Note: the PDK is modified. The flow below ran on ASAP7 with modified .lib files, in which the cells' delays, pin capacitances and power were randomly rescaled. The results are therefore not those of the original ASAP7. The other PDK files (.lef, .gds, wire RC) are unchanged.

--- config.mk ---
export PLATFORM = asap7
export DESIGN_NAME = decomp_seq_ctrl
export DESIGN_NICKNAME = d
export VERILOG_FILES = /design/src/rtl/decomp_seq_ctrl.sv
export SDC_FILE = /design/constraint.sdc
export NUM_CORES = 1
export LEC_CHECK = 0
export BUFFER_PORTS_ARGS = -buffer_cell BUFx4_ASAP7_75t_R
export CAP_MARGIN = 20
export CORE_ASPECT_RATIO = 0.5
export CORE_MARGIN = 1
export CORE_UTILIZATION = 51
export CORNER = TC
export CTS_CLUSTER_SIZE = 12
export DETAILED_ROUTE_END_ITERATION = 10
export PLACE_DENSITY = 0.86
export SETUP_SLACK_MARGIN = 20.0
export SYNTH_ARGS = -nofsm -noshare
export SYNTH_HDL_FRONTEND = slang
export SYNTH_SLANG_ARGS = --single-unit
export TC_NLDM_LIB_FILES = /design/modified/asap7sc7p5t_AO_RVT_TT_nldm_211120.lib /design/modified/asap7sc7p5t_INVBUF_RVT_TT_nldm_220122.lib /design/modified/asap7sc7p5t_OA_RVT_TT_nldm_211120.lib /design/modified/asap7sc7p5t_SIMPLE_RVT_TT_nldm_211120.lib /design/modified/asap7sc7p5t_SEQ_RVT_TT_nldm_220123.lib
--- constraint.sdc ---
# times in ps, capacitances in fF
create_clock -name clk -period 242 [get_ports clk]
set_input_delay 24.2 -clock clk [delete_from_list [all_inputs] [get_ports clk]]
set_output_delay 24.2 -clock clk [all_outputs]
set_load 2 [all_outputs]
--- src/rtl/decomp_seq_ctrl.sv ---
// decomp_seq_ctrl: packet sequencer that parses the primary header and meters payload words into the decompression datapath
module decomp_seq_ctrl #(
  parameter int MAX_WORDS = 1024
) (
  input  logic        clk,
  input  logic        reset,
  input  logic [31:0] s_data,
  input  logic        s_valid,
  output logic        s_ready,
  input  logic [4:0]  j,
  input  logic [4:0]  k,
  input  logic [4:0]  n,
  input  logic        dp_ready,
  output logic [31:0] dp_data,
  output logic        dp_valid,
  output logic        dp_first,
  output logic        cds_start,
  output logic        cds_end,
  output logic [4:0]  j_o,
  output logic [4:0]  k_o,
  output logic [4:0]  n_o,
  output logic [47:0] hdr_out,
  output logic        hdr_valid,
  output logic        pkt_done,
  output logic        pkt_err
);
  typedef enum logic [1:0] {IDLE, HDR1, PAYLOAD, DISCARD} state_e;
  state_e      state_q;
  logic [31:0] hdr0_q, dp_data_q;
  logic [47:0] hdr_q;
  logic [15:0] len_q, wc_q;
  logic [4:0]  cc_q, nm1_q, j_q, k_q, n_q;
  logic        dp_valid_q, dp_first_q, cds_start_q, cds_end_q, hdr_valid_q, pkt_done_q, pkt_err_q;
  logic [16:0] len1;
  logic        xfer, last;
  assign s_ready = !reset && (state_q == PAYLOAD ? dp_ready : 1'b1);
  assign xfer    = s_valid && s_ready;
  assign len1    = {1'b0, s_data[15:0]} + 17'd1;
  assign last    = wc_q == len_q;
  // n==0 means a 32-word CDS; the 5-bit n-1 wraps to 31 on its own
  always_ff @(posedge clk) begin
    if (reset) begin
      state_q     <= IDLE;
      hdr0_q      <= '0;
      hdr_q       <= '0;
      len_q       <= '0;
      wc_q        <= '0;
      cc_q        <= '0;
      nm1_q       <= '0;
      j_q         <= '0;
      k_q         <= '0;
      n_q         <= '0;
      dp_data_q   <= '0;
      dp_valid_q  <= 1'b0;
      dp_first_q  <= 1'b0;
      cds_start_q <= 1'b0;
      cds_end_q   <= 1'b0;
      hdr_valid_q <= 1'b0;
      pkt_done_q  <= 1'b0;
      pkt_err_q   <= 1'b0;
    end else begin
      dp_valid_q  <= 1'b0;
      dp_first_q  <= 1'b0;
      cds_start_q <= 1'b0;
      cds_end_q   <= 1'b0;
      hdr_valid_q <= 1'b0;
      pkt_done_q  <= 1'b0;
      pkt_err_q   <= 1'b0;
      if (xfer) begin
        case (state_q)
          IDLE: begin
            hdr0_q  <= s_data;
            state_q <= HDR1;
          end
          HDR1: begin
            hdr_q       <= {hdr0_q, s_data[31:16]};
            len_q       <= s_data[15:0];
            j_q         <= j;
            k_q         <= k;
            n_q         <= n;
            nm1_q       <= n - 5'd1;
            wc_q        <= '0;
            cc_q        <= '0;
            hdr_valid_q <= 1'b1;
            state_q     <= len1 > 17'(MAX_WORDS) ? DISCARD : PAYLOAD;
          end
          PAYLOAD: begin
            dp_data_q   <= s_data;
            dp_valid_q  <= 1'b1;
            dp_first_q  <= wc_q == '0;
            cds_start_q <= cc_q == '0;
            cds_end_q   <= cc_q == nm1_q || last;
            wc_q        <= wc_q + 16'd1;
            cc_q        <= cc_q == nm1_q ? 5'd0 : cc_q + 5'd1;
            pkt_done_q  <= last;
            state_q     <= last ? IDLE : PAYLOAD;
          end
          default: begin
            wc_q      <= wc_q + 16'd1;
            pkt_err_q <= last;
            state_q   <= last ? IDLE : DISCARD;
          end
        endcase
      end
    end
  end
  assign dp_data   = dp_data_q;
  assign dp_valid  = dp_valid_q;
  assign dp_first  = dp_first_q;
  assign cds_start = cds_start_q;
  assign cds_end   = cds_end_q;
  assign j_o       = j_q;
  assign k_o       = k_q;
  assign n_o       = n_q;
  assign hdr_out   = hdr_q;
  assign hdr_valid = hdr_valid_q;
  assign pkt_done  = pkt_done_q;
  assign pkt_err   = pkt_err_q;
endmodule

--- asap7_excerpts/config.mk ---
# Excerpt of asap7/config.mk
# The design's config.mk overrides what is set with ?=.
export DONT_USE_CELLS          = *x1p*_ASAP7* *xp*_ASAP7*
export DONT_USE_CELLS          += SDF* ICG*
export IO_PLACER_H             ?= M4
export IO_PLACER_V             ?= M5
export MIN_ROUTING_LAYER       ?= M2
export MIN_CLK_ROUTING_LAYER   ?= M4
export MAX_ROUTING_LAYER       ?= M7
--- asap7_excerpts/tech.lef ---
# Excerpt of asap7/lef/asap7_tech_1x_201209.lef
LAYER M1
  TYPE ROUTING ;
  DIRECTION VERTICAL ;
  PITCH 0.036 ;
  WIDTH 0.018 ;
END M1
LAYER M2
  TYPE ROUTING ;
  DIRECTION HORIZONTAL ;
  WIDTH 0.018 ;
  PITCH 0.045 0.036 ;
END M2
LAYER M3
  TYPE ROUTING ;
  DIRECTION VERTICAL ;
  PITCH 0.036 ;
  WIDTH 0.018 ;
END M3
LAYER M4
  TYPE ROUTING ;
  DIRECTION HORIZONTAL ;
  PITCH 0.048 ;
  WIDTH 0.024 ;
END M4
LAYER M5
  TYPE ROUTING ;
  DIRECTION VERTICAL ;
  PITCH 0.048 ;
  WIDTH 0.024 ;
END M5
LAYER M6
  TYPE ROUTING ;
  DIRECTION HORIZONTAL ;
  PITCH 0.064 ;
  WIDTH 0.032 ;
END M6
LAYER M7
  TYPE ROUTING ;
  DIRECTION VERTICAL ;
  PITCH 0.064 ;
  WIDTH 0.032 ;
  TYPE ROUTING ;
  DIRECTION VERTICAL ;
END M7
# Excerpt of asap7/lef/asap7sc7p5t_28_R_1x_220121a.lef
SITE asap7sc7p5t
  CLASS CORE ;
  SIZE 0.054 BY 0.270 ;
END asap7sc7p5t
--- asap7_excerpts/setRC.tcl ---
# Excerpt of asap7/setRC.tcl
# kohm/um and fF/um, for estimates until the routed wires are extracted.
set_layer_rc -layer M2 -resistance 4.62311E-02 -capacitance 1.84542E-01
set_layer_rc -layer M3 -resistance 3.63251E-02 -capacitance 1.53955E-01
set_layer_rc -layer M4 -resistance 2.03083E-02 -capacitance 1.89434E-01
set_layer_rc -layer M5 -resistance 1.93005E-02 -capacitance 1.71593E-01
set_layer_rc -layer M6 -resistance 1.18619E-02 -capacitance 1.76146E-01
set_layer_rc -layer M7 -resistance 1.25311E-02 -capacitance 1.47030E-01
set_wire_rc -signal -resistance 3.23151E-02 -capacitance 1.73323E-01
set_wire_rc -clock -resistance 5.13971E-02 -capacitance 1.44549E-01
--- asap7_excerpts/modified/cells.lib ---
/* modified .lib (not the original values) */
/* An excerpt, not the whole library; the values are the modified ones that the flow read. Cells:
   for some kinds of gate, the type with the most total area after synthesis (run 1). It also covers
   part of the worst setup path after synthesis (run 1). Some of that path's arcs have their delay
   table, with only the index points near the path's slews and loads. Further tables are examples,
   with their first few index points only. All files have the units and conditions of the first.
   Everything else is left out. */
/* /design/modified/asap7sc7p5t_AO_RVT_TT_nldm_211120.lib (modified) */
library (asap7sc7p5t_AO_RVT_TT_nldm_211120) {
  delay_model : table_lookup;
  capacitive_load_unit (1,ff);
  leakage_power_unit : "1pW";
  time_unit : "1ps";
  voltage_unit : "1V";
  input_threshold_pct_fall : 50;
  input_threshold_pct_rise : 50;
  nom_voltage : 0.7;
  output_threshold_pct_fall : 50;
  output_threshold_pct_rise : 50;
  slew_lower_threshold_pct_fall : 10;
  slew_lower_threshold_pct_rise : 10;
  slew_upper_threshold_pct_fall : 90;
  slew_upper_threshold_pct_rise : 90;
  lu_table_template (delay_template_7x7_x1) {
    variable_1 : input_net_transition;
    variable_2 : total_output_net_capacitance;
  }
  cell (AOI21x1_ASAP7_75t_R) {
    area : 0.11664;
    leakage_power () {
      value : 79.9842;
    }
    pin (Y) {
      direction : output;
      function : "(!A1 * !B) + (!A2 * !B)";
      max_capacitance : 23.04;
      timing () {
        related_pin : "A1";
        timing_sense : negative_unate;
        timing_type : combinational;
        cell_rise (delay_template_7x7_x1) {
          index_1 ("5, 10");
          index_2 ("0.36, 0.72, 1.44");
          values ( \
            "6.82591, 8.10244, 10.5553", \
            "7.86782, 9.13224, 11.5997" \
          );
        }
      }
    }
    pin (A1) {
      direction : input;
      capacitance : 1.10139;
      rise_capacitance : 1.08784;
      fall_capacitance : 1.10139;
    }
    pin (A2) {
      direction : input;
      capacitance : 0.953656;
      rise_capacitance : 0.953656;
      fall_capacitance : 0.95284;
    }
    pin (B) {
      direction : input;
      capacitance : 1.12303;
      rise_capacitance : 1.12303;
      fall_capacitance : 1.12108;
    }
  }
}
/* /design/modified/asap7sc7p5t_INVBUF_RVT_TT_nldm_220122.lib (modified) */
library (asap7sc7p5t_INVBUF_RVT_TT_nldm_211120) {
  lu_table_template (delay_template_7x7_x1) {
    variable_1 : input_net_transition;
    variable_2 : total_output_net_capacitance;
  }
  cell (BUFx2_ASAP7_75t_R) {
    area : 0.0729;
    leakage_power () {
      value : 75.0343;
    }
    pin (Y) {
      direction : output;
      function : "A";
      max_capacitance : 92.16;
    }
    pin (A) {
      direction : input;
      capacitance : 0.539622;
      rise_capacitance : 0.539622;
      fall_capacitance : 0.539572;
    }
  }
  cell (BUFx3_ASAP7_75t_R) {
    area : 0.08748;
    pin (Y) {
      direction : output;
      function : "A";
      max_capacitance : 92.16;
      timing () {
        related_pin : "A";
        timing_sense : positive_unate;
        timing_type : combinational;
        cell_fall (delay_template_7x7_x1) {
          index_1 ("10, 20");
          index_2 ("2.88, 5.76, 11.52");
          values ( \
            "15.4248, 18.2427, 23.2472", \
            "18.1773, 20.9796, 25.8571" \
          );
        }
      }
    }
    pin (A) {
      direction : input;
      capacitance : 0.635886;
      rise_capacitance : 0.635886;
      fall_capacitance : 0.635862;
    }
  }
  cell (INVx1_ASAP7_75t_R) {
    area : 0.04374;
    leakage_power () {
      value : 45.0197;
    }
    pin (Y) {
      direction : output;
      function : "!A";
      max_capacitance : 46.08;
      timing () {
        related_pin : "A";
        timing_sense : negative_unate;
        timing_type : combinational;
        cell_rise (delay_template_7x7_x1) {
          index_1 ("5, 10, 20");
          index_2 ("0.72, 1.44, 2.88");
          values ( \
            "3.868, 5.5111, 8.72228", \
            "4.87164, 6.5049, 9.69522", \
            "6.49219, 8.55042, 11.8522" \
          );
        }
      }
    }
    pin (A) {
      direction : input;
      capacitance : 0.638526;
      rise_capacitance : 0.638526;
      fall_capacitance : 0.638236;
    }
  }
}
/* /design/modified/asap7sc7p5t_OA_RVT_TT_nldm_211120.lib (modified) */
library (asap7sc7p5t_OA_RVT_TT_nldm_211120) {
  lu_table_template (delay_template_7x7_x1) {
    variable_1 : input_net_transition;
    variable_2 : total_output_net_capacitance;
  }
  power_lut_template (power_template_7x7_x1) {
    variable_1 : input_transition_time;
    variable_2 : total_output_net_capacitance;
  }
  cell (OA211x2_ASAP7_75t_R) {
    area : 0.11664;
    leakage_power () {
      value : 139.432;
    }
    pin (Y) {
      direction : output;
      function : "(A1 * B * C) + (A2 * B * C)";
      max_capacitance : 92.16;
      internal_power () {
        related_pin : "C";
        when : "(!A1 * A2 * B)";
        rise_power (power_template_7x7_x1) {
          index_1 ("5, 10, 20");
          index_2 ("1.44, 2.88, 5.76");
          values ( \
            "0.175153, 0.180906, 0.188257", \
            "0.173318, 0.179201, 0.187057", \
            "0.172012, 0.177444, 0.184827" \
          );
        }
      }
    }
    pin (A1) {
      direction : input;
      capacitance : 0.473449;
      rise_capacitance : 0.468629;
      fall_capacitance : 0.473449;
    }
    pin (A2) {
      direction : input;
      capacitance : 0.501401;
      rise_capacitance : 0.501151;
      fall_capacitance : 0.501401;
    }
    pin (B) {
      direction : input;
      capacitance : 0.381998;
      rise_capacitance : 0.381998;
      fall_capacitance : 0.375923;
    }
    pin (C) {
      direction : input;
      capacitance : 0.39232;
      rise_capacitance : 0.39232;
      fall_capacitance : 0.38398;
    }
  }
  cell (OAI21x1_ASAP7_75t_R) {
    area : 0.11664;
    pin (Y) {
      direction : output;
      function : "(!A1 * !A2) + (!B)";
      max_capacitance : 46.08;
      timing () {
        related_pin : "A1";
        timing_sense : negative_unate;
        timing_type : combinational;
        cell_rise (delay_template_7x7_x1) {
          index_1 ("10, 20");
          index_2 ("0.72, 1.44");
          values ( \
            "11.4931, 14.2852", \
            "14.5453, 17.4823" \
          );
        }
      }
    }
    pin (A1) {
      direction : input;
      capacitance : 1.07903;
      rise_capacitance : 1.07903;
      fall_capacitance : 1.06414;
    }
    pin (A2) {
      direction : input;
      capacitance : 0.923922;
      rise_capacitance : 0.923922;
      fall_capacitance : 0.923849;
    }
    pin (B) {
      direction : input;
      capacitance : 1.21317;
      rise_capacitance : 1.21109;
      fall_capacitance : 1.21317;
    }
  }
}
/* /design/modified/asap7sc7p5t_SIMPLE_RVT_TT_nldm_211120.lib (modified) */
library (asap7sc7p5t_SIMPLE_RVT_TT_nldm_211120) {
  lu_table_template (delay_template_7x7_x1) {
    variable_1 : input_net_transition;
    variable_2 : total_output_net_capacitance;
  }
  power_lut_template (power_template_7x7_x1) {
    variable_1 : input_transition_time;
    variable_2 : total_output_net_capacitance;
  }
  cell (AND3x1_ASAP7_75t_R) {
    area : 0.08748;
    leakage_power () {
      value : 107.813;
    }
    pin (Y) {
      direction : output;
      function : "(A * B * C)";
      max_capacitance : 46.08;
    }
    pin (A) {
      direction : input;
      capacitance : 0.707706;
      rise_capacitance : 0.706922;
      fall_capacitance : 0.707706;
    }
    pin (B) {
      direction : input;
      capacitance : 0.663618;
      rise_capacitance : 0.663618;
      fall_capacitance : 0.649321;
    }
    pin (C) {
      direction : input;
      capacitance : 0.662748;
      rise_capacitance : 0.662748;
      fall_capacitance : 0.647132;
    }
  }
  cell (AND3x2_ASAP7_75t_R) {
    area : 0.10206;
    pin (Y) {
      direction : output;
      function : "(A * B * C)";
      max_capacitance : 92.16;
      timing () {
        related_pin : "C";
        timing_sense : positive_unate;
        timing_type : combinational;
        cell_rise (delay_template_7x7_x1) {
          index_1 ("10, 20");
          index_2 ("1.44, 2.88");
          values ( \
            "25.9333, 29.6563", \
            "27.4808, 31.1963" \
          );
        }
      }
    }
    pin (A) {
      direction : input;
      capacitance : 0.70855;
      rise_capacitance : 0.706999;
      fall_capacitance : 0.70855;
    }
    pin (B) {
      direction : input;
      capacitance : 0.660966;
      rise_capacitance : 0.660966;
      fall_capacitance : 0.647243;
    }
    pin (C) {
      direction : input;
      capacitance : 0.700937;
      rise_capacitance : 0.700937;
      fall_capacitance : 0.686239;
    }
  }
  cell (NAND2x1_ASAP7_75t_R) {
    area : 0.08748;
    leakage_power () {
      value : 62.0401;
    }
    pin (Y) {
      direction : output;
      function : "(!A) + (!B)";
      max_capacitance : 46.08;
      timing () {
        related_pin : "A";
        timing_sense : negative_unate;
        timing_type : combinational;
        cell_rise (delay_template_7x7_x1) {
          index_1 ("5, 10, 20");
          index_2 ("0.72, 1.44, 2.88");
          values ( \
            "9.44316, 12.1406, 17.4017", \
            "11.0042, 13.7901, 19.0337", \
            "14.3331, 17.0666, 22.3752" \
          );
        }
      }
      internal_power () {
        related_pin : "B";
        rise_power (power_template_7x7_x1) {
          index_1 ("5, 10");
          index_2 ("0.72, 1.44");
          values ( \
            "0.242369, 0.25201", \
            "0.232834, 0.240388" \
          );
        }
      }
    }
    pin (A) {
      direction : input;
      capacitance : 0.861459;
      rise_capacitance : 0.861459;
      fall_capacitance : 0.829955;
    }
    pin (B) {
      direction : input;
      capacitance : 0.861588;
      rise_capacitance : 0.860293;
      fall_capacitance : 0.861588;
    }
  }
  cell (NOR2x1_ASAP7_75t_R) {
    area : 0.08748;
    leakage_power () {
      value : 53.3408;
    }
    pin (Y) {
      direction : output;
      function : "(!A * !B)";
      max_capacitance : 46.08;
      timing () {
        related_pin : "A";
        timing_sense : negative_unate;
        timing_type : combinational;
        cell_rise (delay_template_7x7_x1) {
          index_1 ("5, 10");
          index_2 ("0.72, 1.44, 2.88");
          values ( \
            "8.83134, 11.501, 16.7604", \
            "10.2621, 12.9529, 18.2395" \
          );
        }
      }
    }
    pin (A) {
      direction : input;
      capacitance : 1.26171;
      rise_capacitance : 1.21432;
      fall_capacitance : 1.26171;
    }
    pin (B) {
      direction : input;
      capacitance : 1.28165;
      rise_capacitance : 1.28165;
      fall_capacitance : 1.27853;
    }
  }
  cell (OR2x2_ASAP7_75t_R) {
    area : 0.08748;
    leakage_power () {
      value : 102.126;
    }
    pin (Y) {
      direction : output;
      function : "(A) + (B)";
      max_capacitance : 92.16;
    }
    pin (A) {
      direction : input;
      capacitance : 0.50165;
      rise_capacitance : 0.490503;
      fall_capacitance : 0.50165;
    }
    pin (B) {
      direction : input;
      capacitance : 0.515556;
      rise_capacitance : 0.515556;
      fall_capacitance : 0.514363;
    }
  }
  cell (OR5x1_ASAP7_75t_R) {
    area : 0.11664;
    pin (Y) {
      direction : output;
      function : "(A) + (B) + (C) + (D) + (E)";
      max_capacitance : 46.08;
      timing () {
        related_pin : "E";
        timing_sense : positive_unate;
        timing_type : combinational;
        cell_fall (delay_template_7x7_x1) {
          index_1 ("10, 20, 40");
          index_2 ("0.72, 1.44");
          values ( \
            "43.7383, 47.9879", \
            "45.5099, 49.7644", \
            "48.5467, 52.8141" \
          );
        }
      }
    }
    pin (A) {
      direction : input;
      capacitance : 0.511494;
      rise_capacitance : 0.511494;
      fall_capacitance : 0.510144;
    }
    pin (B) {
      direction : input;
      capacitance : 0.46497;
      rise_capacitance : 0.453574;
      fall_capacitance : 0.46497;
    }
    pin (C) {
      direction : input;
      capacitance : 0.463326;
      rise_capacitance : 0.451603;
      fall_capacitance : 0.463326;
    }
    pin (D) {
      direction : input;
      capacitance : 0.46395;
      rise_capacitance : 0.452471;
      fall_capacitance : 0.46395;
    }
    pin (E) {
      direction : input;
      capacitance : 0.500885;
      rise_capacitance : 0.488574;
      fall_capacitance : 0.500885;
    }
  }
  cell (XNOR2x2_ASAP7_75t_R) {
    area : 0.16038;
    leakage_power () {
      value : 283.844;
    }
    pin (Y) {
      direction : output;
      function : "(A * B) + (!A * !B)";
      max_capacitance : 92.16;
      timing () {
        related_pin : "A";
        timing_sense : positive_unate;
        timing_type : combinational;
        when : "B";
        cell_rise (delay_template_7x7_x1) {
          index_1 ("5, 10, 20");
          index_2 ("1.44, 2.88");
          values ( \
            "15.4174, 18.0193", \
            "16.2303, 18.8319", \
            "17.8131, 20.4061" \
          );
        }
      }
    }
    pin (A) {
      direction : input;
      capacitance : 1.10883;
      rise_capacitance : 1.10397;
      fall_capacitance : 1.10883;
    }
    pin (B) {
      direction : input;
      capacitance : 1.072;
      rise_capacitance : 1.072;
      fall_capacitance : 0.952778;
    }
  }
}
/* /design/modified/asap7sc7p5t_SEQ_RVT_TT_nldm_220123.lib (modified) */
library (asap7sc7p5t_SEQ_RVT_TT_nldm_220123) {
  lu_table_template (delay_template_7x7) {
    variable_1 : input_net_transition;
    variable_2 : total_output_net_capacitance;
  }
  power_lut_template (passive_power_template_7x1) {
    variable_1 : input_transition_time;
  }
  cell (DFFHQNx1_ASAP7_75t_R) {
    area : 0.2916;
    leakage_power () {
      value : 238.926;
    }
    pin (QN) {
      direction : output;
      function : "IQN";
      max_capacitance : 46.08;
      timing () {
        related_pin : "CLK";
        timing_sense : non_unate;
        timing_type : rising_edge;
        cell_fall (delay_template_7x7) {
          index_1 ("5, 10, 20");
          index_2 ("2.88, 5.76, 11.52");
          values ( \
            "44.7981, 54.2421, 69.9221", \
            "46.1192, 55.5634, 71.2396", \
            "48.6053, 58.0519, 73.7335" \
          );
        }
      }
    }
    pin (CLK) {
      direction : input;
      capacitance : 0.441504;
      rise_capacitance : 0.441254;
      fall_capacitance : 0.441504;
      internal_power () {
        when : "(!D * !QN)";
        fall_power (passive_power_template_7x1) {
          index_1 ("5, 10");
          values ( \
            "0.585314, 0.581813" \
          );
        }
      }
    }
    pin (D) {
      direction : input;
      capacitance : 0.519704;
      rise_capacitance : 0.519704;
      fall_capacitance : 0.516807;
    }
    ff (IQN,IQNN) {
      clocked_on : "CLK";
      next_state : "!D";
    }
  }
}
# results with the modified .lib
* Word level (Yosys, flattened, before mapping)
Cells that the tools add are included.
** Cells by class
- Add/subtract/negate cells :: 4
- Order comparisons :: 1
- Eq/ne operators :: 4
- Muxes and demuxes :: 10
- Bitwise gates (word level) :: 3
- Reductions and logical operators :: 16
** Operators with widths (number)
- case mux 16 bit (2 select lines) :: 1
- adder 16 x 1 -> 17 bit (second input constant) :: 1
- greater-than comparator 17 x 11 -> 1 bit (second input constant) :: 1
- adder 16 x 1 -> 16 bit (second input constant) :: 1
- equality test 16 bit :: 1
- logical NOT 16 bit :: 1
- case mux 5 bit (2 select lines) :: 1
- AND reduction 2 bit :: 5
- case mux 2 bit (3 select lines) :: 1
- adder 5 x 1 -> 5 bit (second input constant) :: 1
- equality test 5 bit :: 1
- logical NOT 5 bit :: 1
- two-way mux 5 bit :: 1
- OR reduction 5 bit :: 1
- subtractor 5 x 1 -> 5 bit (second input constant) :: 1
- two-way mux 1 bit :: 4
- two-way mux 2 bit :: 2
- NOT 1 bit :: 3
- OR reduction 3 bit :: 1
- equality test 2 x 1 -> 1 bit (second input constant) :: 1
- equality test 2 bit (second input constant) :: 1
- logical AND 1 bit :: 2
- logical NOT 2 bit :: 1
- nonzero test 2 bit :: 1
- 3 further kinds :: 3
** Word-level totals
- Register bits :: 178
- Input bits :: 51
- Output and inout bits :: 103

* Depth between registers and ports, before layout
Gate-level depths: netlist (run 1).
- Depth after elaboration :: 6
- Depth in mapped cells :: 7
- Mapped depth without buffers :: 5

* Worst setup path before layout (run 1)
No wires, ideal clock.
- Path kind :: register to register
- From :: register wc_q[4]
- To :: register wc_q[15]
- Arrival :: 228.2 ps
- Required time :: 227.8 ps
- Slack :: -0.4 ps
- Stages on the path, launching flop included :: 7
- Buffers on the path :: 1
- Cell sequence :: DFFHQNx1 > OR3x1 > OR5x1 > OR5x1 > BUFx3 > OAI21x1 > AND3x2
** Between the ends
- Cells in the longest elaborated chain, start to end :: 2
** RTL lines
- start: declaration :: RTL line 31 : logic [15:0] len_q, wc_q;
- start signal: assignment :: RTL line 93 : wc_q <= wc_q + 16'd1;
- start signal: assignment :: RTL line 99 : wc_q <= wc_q + 16'd1;
- adder 16 x 1 -> 16 bit :: RTL line 93, 99
- case mux 16 bit (2 select lines) :: RTL line 70 : case (state_q)
Every way passes these cells.
A chain may end at the register's enable or synchronous reset.

* Worst setup path after layout (run 1)
- From :: register state_q[1]
- To :: register dp_data_q[27] (netlist: dp_data[27])
** Between the ends
- Cells in the longest elaborated chain, start to end :: 5
** RTL lines
- start: declaration :: RTL line 28 : state_e state_q;
- start signal: assignment :: RTL line 85 : state_q <= len1 > 17'(MAX_WORDS) ? DISCARD : PAYLOAD;
- start signal: assignment :: RTL line 96 : state_q <= last ? IDLE : PAYLOAD;
- start signal: assignment :: RTL line 101 : state_q <= last ? IDLE : DISCARD;
- equality test 2 bit * :: RTL line 36, 70
- two-way mux 1 bit :: RTL line 36 : assign s_ready = !reset && (state_q == PAYLOAD ? dp_ready : 1'b1);
- logical AND 1 bit :: RTL line 36
- logical AND 1 bit :: RTL line 37 : assign xfer = s_valid && s_ready;
- AND reduction 2 bit (no line) *
- end signal: assignment :: RTL line 88 : dp_data_q <= s_data;
- end: declaration :: RTL line 29 : logic [31:0] hdr0_q, dp_data_q;
Mark *: on every way between the ends. The rest lies on a longest branch, timed or not.

* Cells and area after synthesis (run 1), for the excerpt's cell types
** Cells by type
- DFFHQNx1 :: number 178, area 51.905 um2
- OA211x2 :: number 147, area 17.146 um2
- NAND2x1 :: number 93, area 8.136 um2
- OR2x2 :: number 66, area 5.774 um2
- INVx1 :: number 116, area 5.074 um2
- BUFx2 :: number 59, area 4.301 um2
- XNOR2x2 :: number 23, area 3.689 um2
- AND3x1 :: number 12, area 1.050 um2
- OAI21x1 :: number 9, area 1.050 um2
- OR5x1 :: number 8, area 0.933 um2
- AOI21x1 :: number 5, area 0.583 um2
- NOR2x1 :: number 5, area 0.437 um2
- AND3x2 :: number 3, area 0.306 um2
- BUFx3 :: number 1, area 0.087 um2
- types not in the excerpt (16) :: number 72, area 8.048 um2
- total :: number 797, area 108.519 um2

* Worst setup path after synthesis (run 1), arc by arc
No wires, ideal clock.
** Launch
- Path kind :: register to register
- Launch clock arrival :: 0.0 ps
** Arc by arc
- DFFHQNx1 :: pins CLK->QN, edge in and out rise->fall, input slew 0.0 ps, fanout 5, load 4.32 fF, cell delay 48.2 ps, output arrival 48.2 ps
- OR3x1 :: pins B->Y, edge in and out fall->fall, input slew 33.5 ps, fanout 4, load 2.04 fF, cell delay 37.7 ps, output arrival 85.9 ps
- OR5x1 :: pins D->Y, edge in and out fall->fall, input slew 19.7 ps, fanout 1, load 0.50 fF, cell delay 43.6 ps, output arrival 129.5 ps
- OR5x1 :: pins E->Y, edge in and out fall->fall, input slew 13.7 ps, fanout 1, load 0.64 fF, cell delay 43.9 ps, output arrival 173.4 ps
- BUFx3 :: pins A->Y, edge in and out fall->fall, input slew 14.6 ps, fanout 6, load 4.76 fF, cell delay 18.5 ps, output arrival 191.9 ps
- OAI21x1 :: pins A1->Y, edge in and out fall->rise, input slew 11.5 ps, fanout 1, load 0.70 fF, cell delay 11.9 ps, output arrival 203.8 ps
- AND3x2 :: pins C->Y, edge in and out rise->rise, input slew 15.2 ps, fanout 1, load 0.52 fF, cell delay 24.4 ps, output arrival 228.2 ps
** End of the path
- Arrival :: 228.2 ps
- Required time :: 227.8 ps
- Slack :: -0.4 ps

# results with the modified .lib
==> metrics.md, run 1 <==
| Metric | Value |
|---|---|
| RePlAce Congestion | `~0.56` |
| Fin worst setup slack | `approximately 16 ps` |
| DRT M2 WL | `roughly 840 um` |
| Max_slew headroom | `roughly 80%` |
| RSZ-0062 raised after global routing | `yes` |
| Register area share after synthesis | `47.8%` |
| Vias in the first global route | `7480` |
| Simple-Gate Fraction of Synth Area | `19.6%` |
| Remaining antenna violation count | `0` |
| M3 WL | `roughly 1200 um` |
| Crit-path cells | `BUFx3 -> OR5x1 -> BUFx3 -> BUFx3 -> OR2x2 -> OA211x2` |
| FP Rows | `37` |
| YS warnings | `1` |
| Mapped Cells | `about 800` |
| Largest family of logic cells by synthesized area | `simple AND/OR/NAND/NOR gates` |
| Slew @ Worst Pin | `between 60 and 70 ps` |
| Post-route clock period utilization | `approximately 93%` |
| CTS buffer count | `17` |
| Die Area | `approximately 280 um2` |
| Mapped Nets | `848` |
| Diodes inserted | `0` |
| Clock Skews | `between 5 and 6 ps` |
| Status | `completed` |
| DIE HEIGHT | `12.3 um` |
| Max Clock Freq | `roughly 4.4 GHz` |
| Total GRT Usage | `between 10 and 15%` |
| Layout area overhead | `23.4%` |
| Initial Util | `approximately 53%` |
| Family with the most delay on the worst path | `simple AND/OR/NAND/NOR gates` |
| TritonCTS Sinks | `~180` |
| Die Wd | `~23 um` |
| Routed WL | `~2300 um` |
| CTS root buffer | `BUFx4` |
| Flops & latches, synth | `about 180` |
| TritonCTS clock tree | `built` |
| Slowest CP cell | `OR5x1` |
| Top layer in use | `M5` |
| First-pass GRT wire length | `about 3600 um` |
| CP arrival | `approximately 280 ps` |
| Compound-Gate Fraction of Synth Area | `between 10% and 20%` |
| I/O pins | `about 150` |
| Final setup fails | `0` |
| Commonest non-fill, non-tap cell in the layout | `DFFHQNx1` |
| Clock transition at the registers of the reported paths | `around 17 ps` |
| Routed wire length per instance | `2.13 um` |
| Drt drc | `0` |
| Worst Setup End Kind | `flop` |
| P_leak | `about 0.12 uW` |
| Max Cap Viol | `0` |
| Grt ovf | `0` |
| Core area | `just over 200 um2` |
| Port Buf Inserts | `153` |
| CP peak stage delay | `approximately 50 ps` |
| Post-synthesis cell area | `around 110 um2` |
| Fin. Hold Viols | `0` |
| Max rail drop VDD | `between 5 and 6 mV` |
| WP data required | `about 300 ps` |
| Setup CP Type | `reg -> reg` |
| Post-layout minimum cycle time | `~230 ps` |
| Pre-Repair DR Iteration Count | `4` |
| XOR/XNOR Fraction of Synth Area | `around 4.7%` |
| Via count | `around 8000` |
| Layout cell share with drive strength beyond 1 | `a little over half` |
| Critical path launch point type | `flop` |
| Final Slew Violations | `0` |
| Adder-Cell Fraction of Synth Area | `0%` |
| Yosys cell types | `30` |
| Largest net degree at the start of global routing | `between 70 and 80` |
| Most used cell along the critical path | `BUFx3` |
| DRT iter0 DRCs | `~220` |
| Via/cell ratio | `about 7.4` |
| M4 WL post-DR | `just under 200 um` |
| CTS HTree Levels | `4` |
| Pre-CTS setup slack | `a little over 9 ps` |
| Critical path buffers and inverters | `3` |
| Post-route setup TNS | `0 ps` |
| Average size of a mapped cell | `roughly 0.14 um2` |
| PD cells | `around 14000 nW/um2` |
| Hold WS | `between 3 and 4 ps` |
| Critical-path maximum fanout | `13` |
| Final Net Count | `approximately 1000` |
| Clk Latency, worst-skew pair | `64 ps` |
| Clock tree buffer depth | `2` |
| Detail Placement HPWL | `around 1600 um` |
| Most frequent cells in the layout | `DFFHQNx1, BUFx4, OA211x2` |
| Worst Hold Class | `in -> reg` |
[worst register-to-register path, delay by kind of cell (launching register included)]
family / cells / stage delay (ps)
and+or+nand+nor: 2 / 77
buffers and inverters: 3 / 61
DFF: 1 / 47
AOI/OAI and AO/OA: 1 / 33
[sequential cells by signal, summed over array words and instances (netlist names)]
| name | cells |
|---|---|
| cc_q | 5 |
| cds_end | 1 |
| cds_start | 1 |
| dp_data | 32 |
| dp_first | 1 |
| dp_valid | 1 |
| hdr0_q | 32 |
| hdr_out | 48 |
| hdr_valid | 1 |
| j_o | 5 |
| k_o | 5 |
| len_q | 16 |
| n_o | 5 |
| nm1_q | 5 |
| pkt_done | 1 |
| pkt_err | 1 |
| state_q | 2 |
| wc_q | 16 |
[area by class of cell]
| type | count | area (um2) |
|---|---|---|
| multi-input combinational | 442 | 47.2 |
| tap | 74 | 2.16 |
| inverter | 117 | 5.19 |
| sequential | 178 | 51.9 |
| fill | 897 | 71.6 |
| timing repair buffer | 230 | 22.4 |
| clock buffer | 19 | 3.86 |
| clock inverter | 13 | 1.30 |
[report_power, final]
part           switching (uW)  total [uW]  internal [uW]  leakage [uW]
sequential               16.1         954            938        0.0408
combinational            87.4         195            108        0.0743
clock                     353         710            357       0.00460
total                     456        1860           1400         0.120
[kinds of logic after synthesis]
logic type	Yosys count
simple gates	235
xor+xnor	32
flops	178
buf+inv	177
compound gates	175
[routing by layer]
metal | vias up | global-route usage [%]
M7 | - | 0
M6 | 0 | 0
M5 | 0 | 3.31
M4 | 144 | 2.80
M3 | 547 | 21.0
M2 | 4236 | 21.7
M1 | 3043 | -
[what timing repair did]
action / CTS / global route
pin swaps: 3 / 20
gates cloned: 0 / 1
setup endpoints to repair: 35 / 77
hold buffers: 36 / 2
hold endpoints to repair: 50 / 4
setup buffers: 4 / 8
resized for setup: 0 / 12
[worst paths after layout]
| path | from | to | slack (ps) | cells after the start |
|---|---|---|---|---|
| worst min register to register | n_o[0] | n_o[0] | 47 | 2 |
| worst max-delay path | state_q[1] | dp_data[27] | 16 | 6 |
| worst min-delay path | n[0] | nm1_q[0] | 3 | 4 |
| worst max register to register | state_q[1] | dp_data[27] | 16 | 6 |
[synth_stat cells]
master | count | area [um2]
OR2x2 | 66 | 5.77
INVx2 | 1 | 0.0583
AND3x2 | 3 | 0.306
OR4x2 | 1 | 0.117
XOR2x2 | 9 | 1.44
AO31x2 | 1 | 0.233
OAI21x1 | 9 | 1.05
AND2x2 | 10 | 0.875
NAND2x1 | 93 | 8.14
OA21x2 | 3 | 0.306
OR4x1 | 10 | 1.02
AOI211x1 | 1 | 0.175
BUFx2 | 59 | 4.30
BUFx3 | 1 | 0.0875
INVx1 | 116 | 5.07
AND3x1 | 12 | 1.05
AND4x1 | 8 | 0.816
OR3x1 | 15 | 1.31
AO21x1 | 2 | 0.175
XNOR2x2 | 23 | 3.69
AOI221x1 | 2 | 0.408
DFFHQNx1 | 178 | 51.9
AO22x1 | 2 | 0.262
AO32x1 | 2 | 0.233
AO221x1 | 1 | 0.146
OA211x2 | 147 | 17.1
AND5x1 | 4 | 0.467
AOI21x1 | 5 | 0.583
OR5x1 | 8 | 0.933
NOR2x1 | 5 | 0.437
[metrics by stage]
step | utilization [%] | area (um2) | instances | total power, uW
6_report | 65.2 | 134 | 1073 | 1860
5_1_grt | 65.2 | 134 | 1073 | 1900
4_1_cts | 64.6 | 133 | 1062 | 1860
3_5_place_dp | 60.6 | 125 | 990 | 1160
3_3_place_gp | 60.6 | 125 | 990 | 1150
2_1_floorplan | - | 109 | 797 | 1090
Note: power is estimated with default switching activity, not from simulation.
==> run 2, diff against run 1 <==
--- a/config.mk
+++ b/config.mk
@@ -9,11 +9,13 @@
 export CAP_MARGIN = 20
 export CORE_ASPECT_RATIO = 0.5
 export CORE_MARGIN = 1
-export CORE_UTILIZATION = 51
+export CORE_UTILIZATION = 55
 export CORNER = TC
+export CTS_BUF_LIST = BUFx4_ASAP7_75t_R BUFx8_ASAP7_75t_R BUFx16f_ASAP7_75t_R
 export CTS_CLUSTER_SIZE = 12
 export DETAILED_ROUTE_END_ITERATION = 10
-export PLACE_DENSITY = 0.86
+export MAX_ROUTING_LAYER = M5
+export PLACE_DENSITY = 0.88
 export SETUP_SLACK_MARGIN = 20.0
 export SYNTH_ARGS = -nofsm -noshare
 export SYNTH_HDL_FRONTEND = slang
==> constraint.sdc (replaced) <==
# times in ps, capacitances in fF
create_clock -name clk -period 285 [get_ports clk]
set_input_delay 28.5 -clock clk [delete_from_list [all_inputs] [get_ports clk]]
set_output_delay 28.5 -clock clk [all_outputs]
set_load 2 [all_outputs]
# results with the modified .lib
==> run 2 against run 1 <==
Compared with the run above: final area up 1.9%; critical path depth down 1; setup slack better by 8.4 ps; global-route usage up 3.9 points; register-to-register slack better by 8 ps; total power down 5.6%; first-iteration DRC count down 11%; flip-flop and latch count unchanged; non-clock buffer count up 22; via count up 0.54%; sequential power down 15%; clock skew up 1.4 ps.
==> metrics.md, run 2 (synthesized netlist as in run 1, its figures left out) <==
| Metric | Value |
|---|---|
| Status | `completed` |
| Most frequent cells in the layout | `DFFHQNx1, BUFx4, OA211x2` |
| Port Buf Inserts | `between 150 and 200` |
| Critical path launch point type | `flop` |
| CTS buffer count | `17` |
| Max_slew headroom | `66.4%` |
| Post-route setup TNS | `0 ps` |
| Remaining antenna violation count | `0` |
| Max rail drop VDD | `between 6 and 7 mV` |
| WHS Path Cells | `3` |
| Vias in the first global route | `between 7000 and 8000` |
| Die Area | `261 um2` |
| Via/cell ratio | `around 7.3` |
| Max Clock Freq | `around 3.8 GHz` |
| Launching point of the worst reg2reg path | `wc_q[5]` |
| Hold Crit Start | `s_data[0]` |
| Initial Util | `a little under three fifths` |
| Drt drc | `0` |
| Diodes inserted | `0` |
| First-pass GRT wire length | `between 3000 and 4000 um` |
| FP Rows | `36` |
| CTS root buffer | `BUFx4` |
| Max Cap Viol | `0` |
| Critical R2R Capture | `wc_q[15]` |
| Cell depth of the worst flop-to-flop path | `5` |
| Most used cell along the critical path | `OR5x1` |
| CP startpoint | `wc_q[5]` |
| Final core occ | `between 70% and 80%` |
| PD cells | `~13000 nW/um2` |
| Post-layout minimum cycle time | `approximately 260 ps` |
| DIE HEIGHT | `around 12 um` |
| P_leak | `0.120 uW` |
| Detail Placement HPWL | `between 1500 and 2000 um` |
| Worst Setup End Kind | `flop` |
| Total GRT Usage | `about 14%` |
| Fin. Hold Viols | `0` |
| Layout area overhead | `25.8%` |
| RSZ-0062 raised after global routing | `no` |
| CP peak stage delay | `roughly 65 ps` |
| WP data required | `roughly 350 ps` |
| Clock Skews | `6.82 ps` |
| Clock tree buffer depth | `2` |
| Pre-CTS setup slack | `around 28 ps` |
| Slew @ Worst Pin | `108 ps` |
| Post-CTS setup buffers | `0` |
| CP arrival | `approximately 330 ps` |
| Crit-path cells | `OR3x1 -> OR5x1 -> OR5x1 -> OAI21x1 -> AND3x2` |
| Pre-Repair DR Iteration Count | `4` |
| Layout cell share with drive strength beyond 1 | `54.0%` |
| DRT iter0 DRCs | `around 190` |
| Final setup fails | `0` |
| Commonest non-fill, non-tap cell in the layout | `DFFHQNx1` |
| Max reg flops | `48` |
| Clk Latency, worst-skew pair | `between 70 and 80 ps` |
| Routed wire length per instance | `between 2 and 2.5 um` |
| Final Slew Violations | `0` |
| TritonCTS clock tree | `built` |
| Slowest CP cell | `OR5x1` |
| Via count | `roughly 8000` |
| Post-route clock period utilization | `91.3%` |
| Total power | `approximately 1800 uW` |
| Critical-path maximum fanout | `6` |
| Clock transition at the registers of the reported paths | `roughly 11 ps` |
| Routed WL | `about 2300 um` |
| RePlAce Congestion | `just under 0.6` |
| Grt ovf | `0` |
| CP Capture Point | `wc_q[15]` |
| Die Wd | `21.9 um` |
| Setup CP Type | `reg -> reg` |
| Fin worst setup slack | `approximately 25 ps` |
| Final Net Count | `about 1100` |
| Core area | `193 um2` |
| Largest net degree at the start of global routing | `70` |
| CTS HTree Levels | `4` |
| TritonCTS Sinks | `between 150 and 200` |
| Worst Hold Class | `in -> reg` |
| I/O pins | `about 150` |
| R2r setup slk | `around 25 ps` |
run 2: layout make-up:
type	instances	area, um2
clock inverters	10	0.816
fillers	763	56.1
flip-flops and latches	178	51.9
well taps	72	2.10
multi-input cells	442	47.1
repair buffers	252	23.3
inverters	117	5.16
clock buffers	22	6.11
run 2: how the worst min path moves through the flow:
stage,end,slack (ps)
after floorplan,nm1_q[0],26
after global placement,n_o[0],47
after detailed placement,n_o[0],48
after CTS,len_q[9],0.01
after global routing,len_q[14],0.05
final,len_q[0],3
run 2: worst max-delay path: cells and delay by family (launching register included):
| kind | cells | cell delay (ps) |
|---|---|---|
| and+or+nand+nor | 4 | 174 |
| DFF | 1 | 50 |
| AOI/OAI and AO/OA | 1 | 21 |
run 2: metrics by stage:
stage	hold WS [ps]	instance area, um2	std cells
finish	2.67	137	1093
global route	0.0457	137	1093
CTS	0.0114	135	1076
detailed placement	47.9	124	979
global placement	47.1	124	979
floorplan	25.9	109	797
run 2: repair_timing:
item	CTS	global route
gates resized for setup	0	1
hold endpoints to repair	58	23
hold buffers	65	17
setup endpoints to repair	0	1
run 2: per-layer routing:
layer	up-vias	routed length (um)	global-route usage, %
M5	0	147	4.47
M1	3087	-	-
M2	4212	831	23.2
M6	0	0	-
M4	148	207	2.62
M7	-	0	-
M3	566	1120	22.0
run 2: report_power, final:
group | total (uW) | switching (uW) | internal [uW]
clock | 771 | 304 | 467
sequential | 814 | 14.6 | 799
combinational | 170 | 75.0 | 94.6
total | 1750 | 394 | 1360
==> run 3, diff against run 2 <==
--- a/config.mk
+++ b/config.mk
@@ -8,14 +8,14 @@
 export BUFFER_PORTS_ARGS = -buffer_cell BUFx4_ASAP7_75t_R
 export CAP_MARGIN = 20
 export CORE_ASPECT_RATIO = 0.5
-export CORE_MARGIN = 1
-export CORE_UTILIZATION = 55
+export CORE_MARGIN = 1.5
+export CORE_UTILIZATION = 40
 export CORNER = TC
 export CTS_BUF_LIST = BUFx4_ASAP7_75t_R BUFx8_ASAP7_75t_R BUFx16f_ASAP7_75t_R
 export CTS_CLUSTER_SIZE = 12
 export DETAILED_ROUTE_END_ITERATION = 10
 export MAX_ROUTING_LAYER = M5
-export PLACE_DENSITY = 0.88
+export PLACE_DENSITY = 0.7
 export SETUP_SLACK_MARGIN = 20.0
 export SYNTH_ARGS = -nofsm -noshare
 export SYNTH_HDL_FRONTEND = slang
# results with the modified .lib
==> run 3 against run 2 <==
Compared with the run above: clock power up 15%; register-to-register slack better by 3 ps; total power rose by 5.4%; die area up 48%; largest power group is now clock; maximum frequency rose by 0.97%; setup slack improved by 2.5 ps; clock skew increased by 0.68 ps; wire length increased by 0.69%; final area is 3.0% lower.
==> metrics.md, run 3 (synthesized netlist as in run 1, its figures left out) <==
| Metric | Value |
|---|---|
| DIE HEIGHT | `around 15 um` |
| Clk Latency, worst-skew pair | `60 ps` |
| DRT iter0 DRCs | `190` |
| Max_slew headroom | `between 60 and 70%` |
| Port Buf Inserts | `between 150 and 200` |
| Layout area overhead | `22.1%` |
| First-pass GRT wire length | `about 3600 um` |
| Clock tree buffer depth | `2` |
| Drt drc | `0` |
| Max reg flops | `48` |
| Die Wd | `approximately 26 um` |
| CP arrival | `306 ps` |
| P_leak | `about 0.12 uW` |
| Post-route clock period utilization | `90.4%` |
| RSZ-0062 raised after global routing | `no` |
| Filler cells | `about 1300` |
| Total power | `roughly 1800 uW` |
| Clock transition at the registers of the reported paths | `roughly 11 ps` |
| Post-CTS setup buffers | `0` |
| TritonCTS Sinks | `178` |
| Setup CP Type | `reg -> reg` |
| Remaining antenna violation count | `0` |
| Layout cell share with drive strength beyond 1 | `50.1%` |
| Max Cap Viol | `0` |
| Most frequent cells in the layout | `DFFHQNx1, BUFx4, OA211x2` |
| RePlAce Congestion | `0.574` |
| Total GRT Usage | `roughly a tenth` |
| Grt ovf | `0` |
| Final setup fails | `0` |
| Detail Placement HPWL | `between 1500 and 2000 um` |
| WP data required | `333 ps` |
| CTS HTree Levels | `4` |
| TritonCTS clock tree | `built` |
| Final Slew Violations | `0` |
| Hold WS | `4.45 ps` |
| Core area | `between 200 and 300 um2` |
| Post-route setup TNS | `0 ps` |
| Largest net degree at the start of global routing | `68` |
| Critical-path maximum fanout | `6` |
| Die Area | `385 um2` |
| CTS root buffer | `BUFx8` |
| Vias in the first global route | `~7000` |
| Finished Layout Cells | `a little over 1000` |
| Routed WL | `between 2000 and 2500 um` |
| Status | `completed` |
| Max Clock Freq | `approximately 3.9 GHz` |
| Fin. Hold Viols | `0` |
| PD cells | `between 10000 and 15000 nW/um2` |
| Clock Skews | `around 7.5 ps` |
| Slew @ Worst Pin | `106 ps` |
| Worst Hold Class | `in -> reg` |
| Initial Util | `about two fifths` |
| CTS buffer count | `17` |
| Critical path launch point type | `flop` |
| Placed cells | `991` |
| Routed wire length per instance | `roughly 2.3 um` |
| I/O pins | `154` |
| Max rail drop VDD | `5.73 mV` |
| Post-layout minimum cycle time | `between 200 and 300 ps` |
| Via/cell ratio | `roughly 7` |
| Commonest non-fill, non-tap cell in the layout | `DFFHQNx1` |
| Worst Setup End Kind | `flop` |
| Final Net Count | `slightly below 1000` |
| Pre-Repair DR Iteration Count | `4` |
| Diodes inserted | `0` |
| Via count | `roughly 7400` |
| FP Rows | `42` |
run 3: worst max-delay path, stage by stage, from the launching register on:
cell and delay, ps:
DFFHQNx1 49, OR3x1 38, OR5x1 45, OR5x1 65, XOR2x2 30, AND2x2 16
run 3: final timing paths:
kind            from       end  slack (ps)  depth (start not counted)
max          wc_q[5]  wc_q[12]          27                          5
max reg2reg  wc_q[5]  wc_q[12]          27                          5
min reg2reg   n_o[0]    n_o[0]          46                          2
min            reset   cc_q[4]           4                          3
run 3: final cells by class:
cell class	instances	area [um2]	share of cell area (%)
tap	84	2.45	1.85
clock buffer	24	7.41	5.59
timing repair buffer	173	17.7	13.4
inverter	117	5.16	3.90
sequential	178	51.9	39.2
multi-input combinational	442	47.1	35.6
clock inverter	8	0.714	0.539
run 3: where the power goes:
group | switching [uW] | internal (uW)
Sequential | 14.2 | 800
Combinational | 69.3 | 81.2
Clock | 319 | 565
run 3: per-layer routing:
metal  up-vias  global-route usage (%)  wire [um]
M7           -                       -          0
M6           0                       -          0
M5           0                    3.55        168
M4         157                    2.18        131
M3         357                    14.7       1140
M2        3944                    15.3        891
M1        2929                       -          -
run 3: stage by stage:
stage          utilization [%]  setup slack, ps  instance area (um2)
2_1_floorplan                -             42.6                  109
3_3_place_gp              47.0             31.5                  124
3_5_place_dp              47.0             28.7                  124
4_1_cts                   50.2             28.3                  132
5_1_grt                   50.2             22.8                  132
6_report                  50.2             27.3                  132
run 3: what timing repair did:
item                                   4_1_cts  5_1_grt
resized for setup                            0        1
endpoints found under the hold margin       10        0
hold buffers                                 3        0
setup endpoints to repair                    0       23
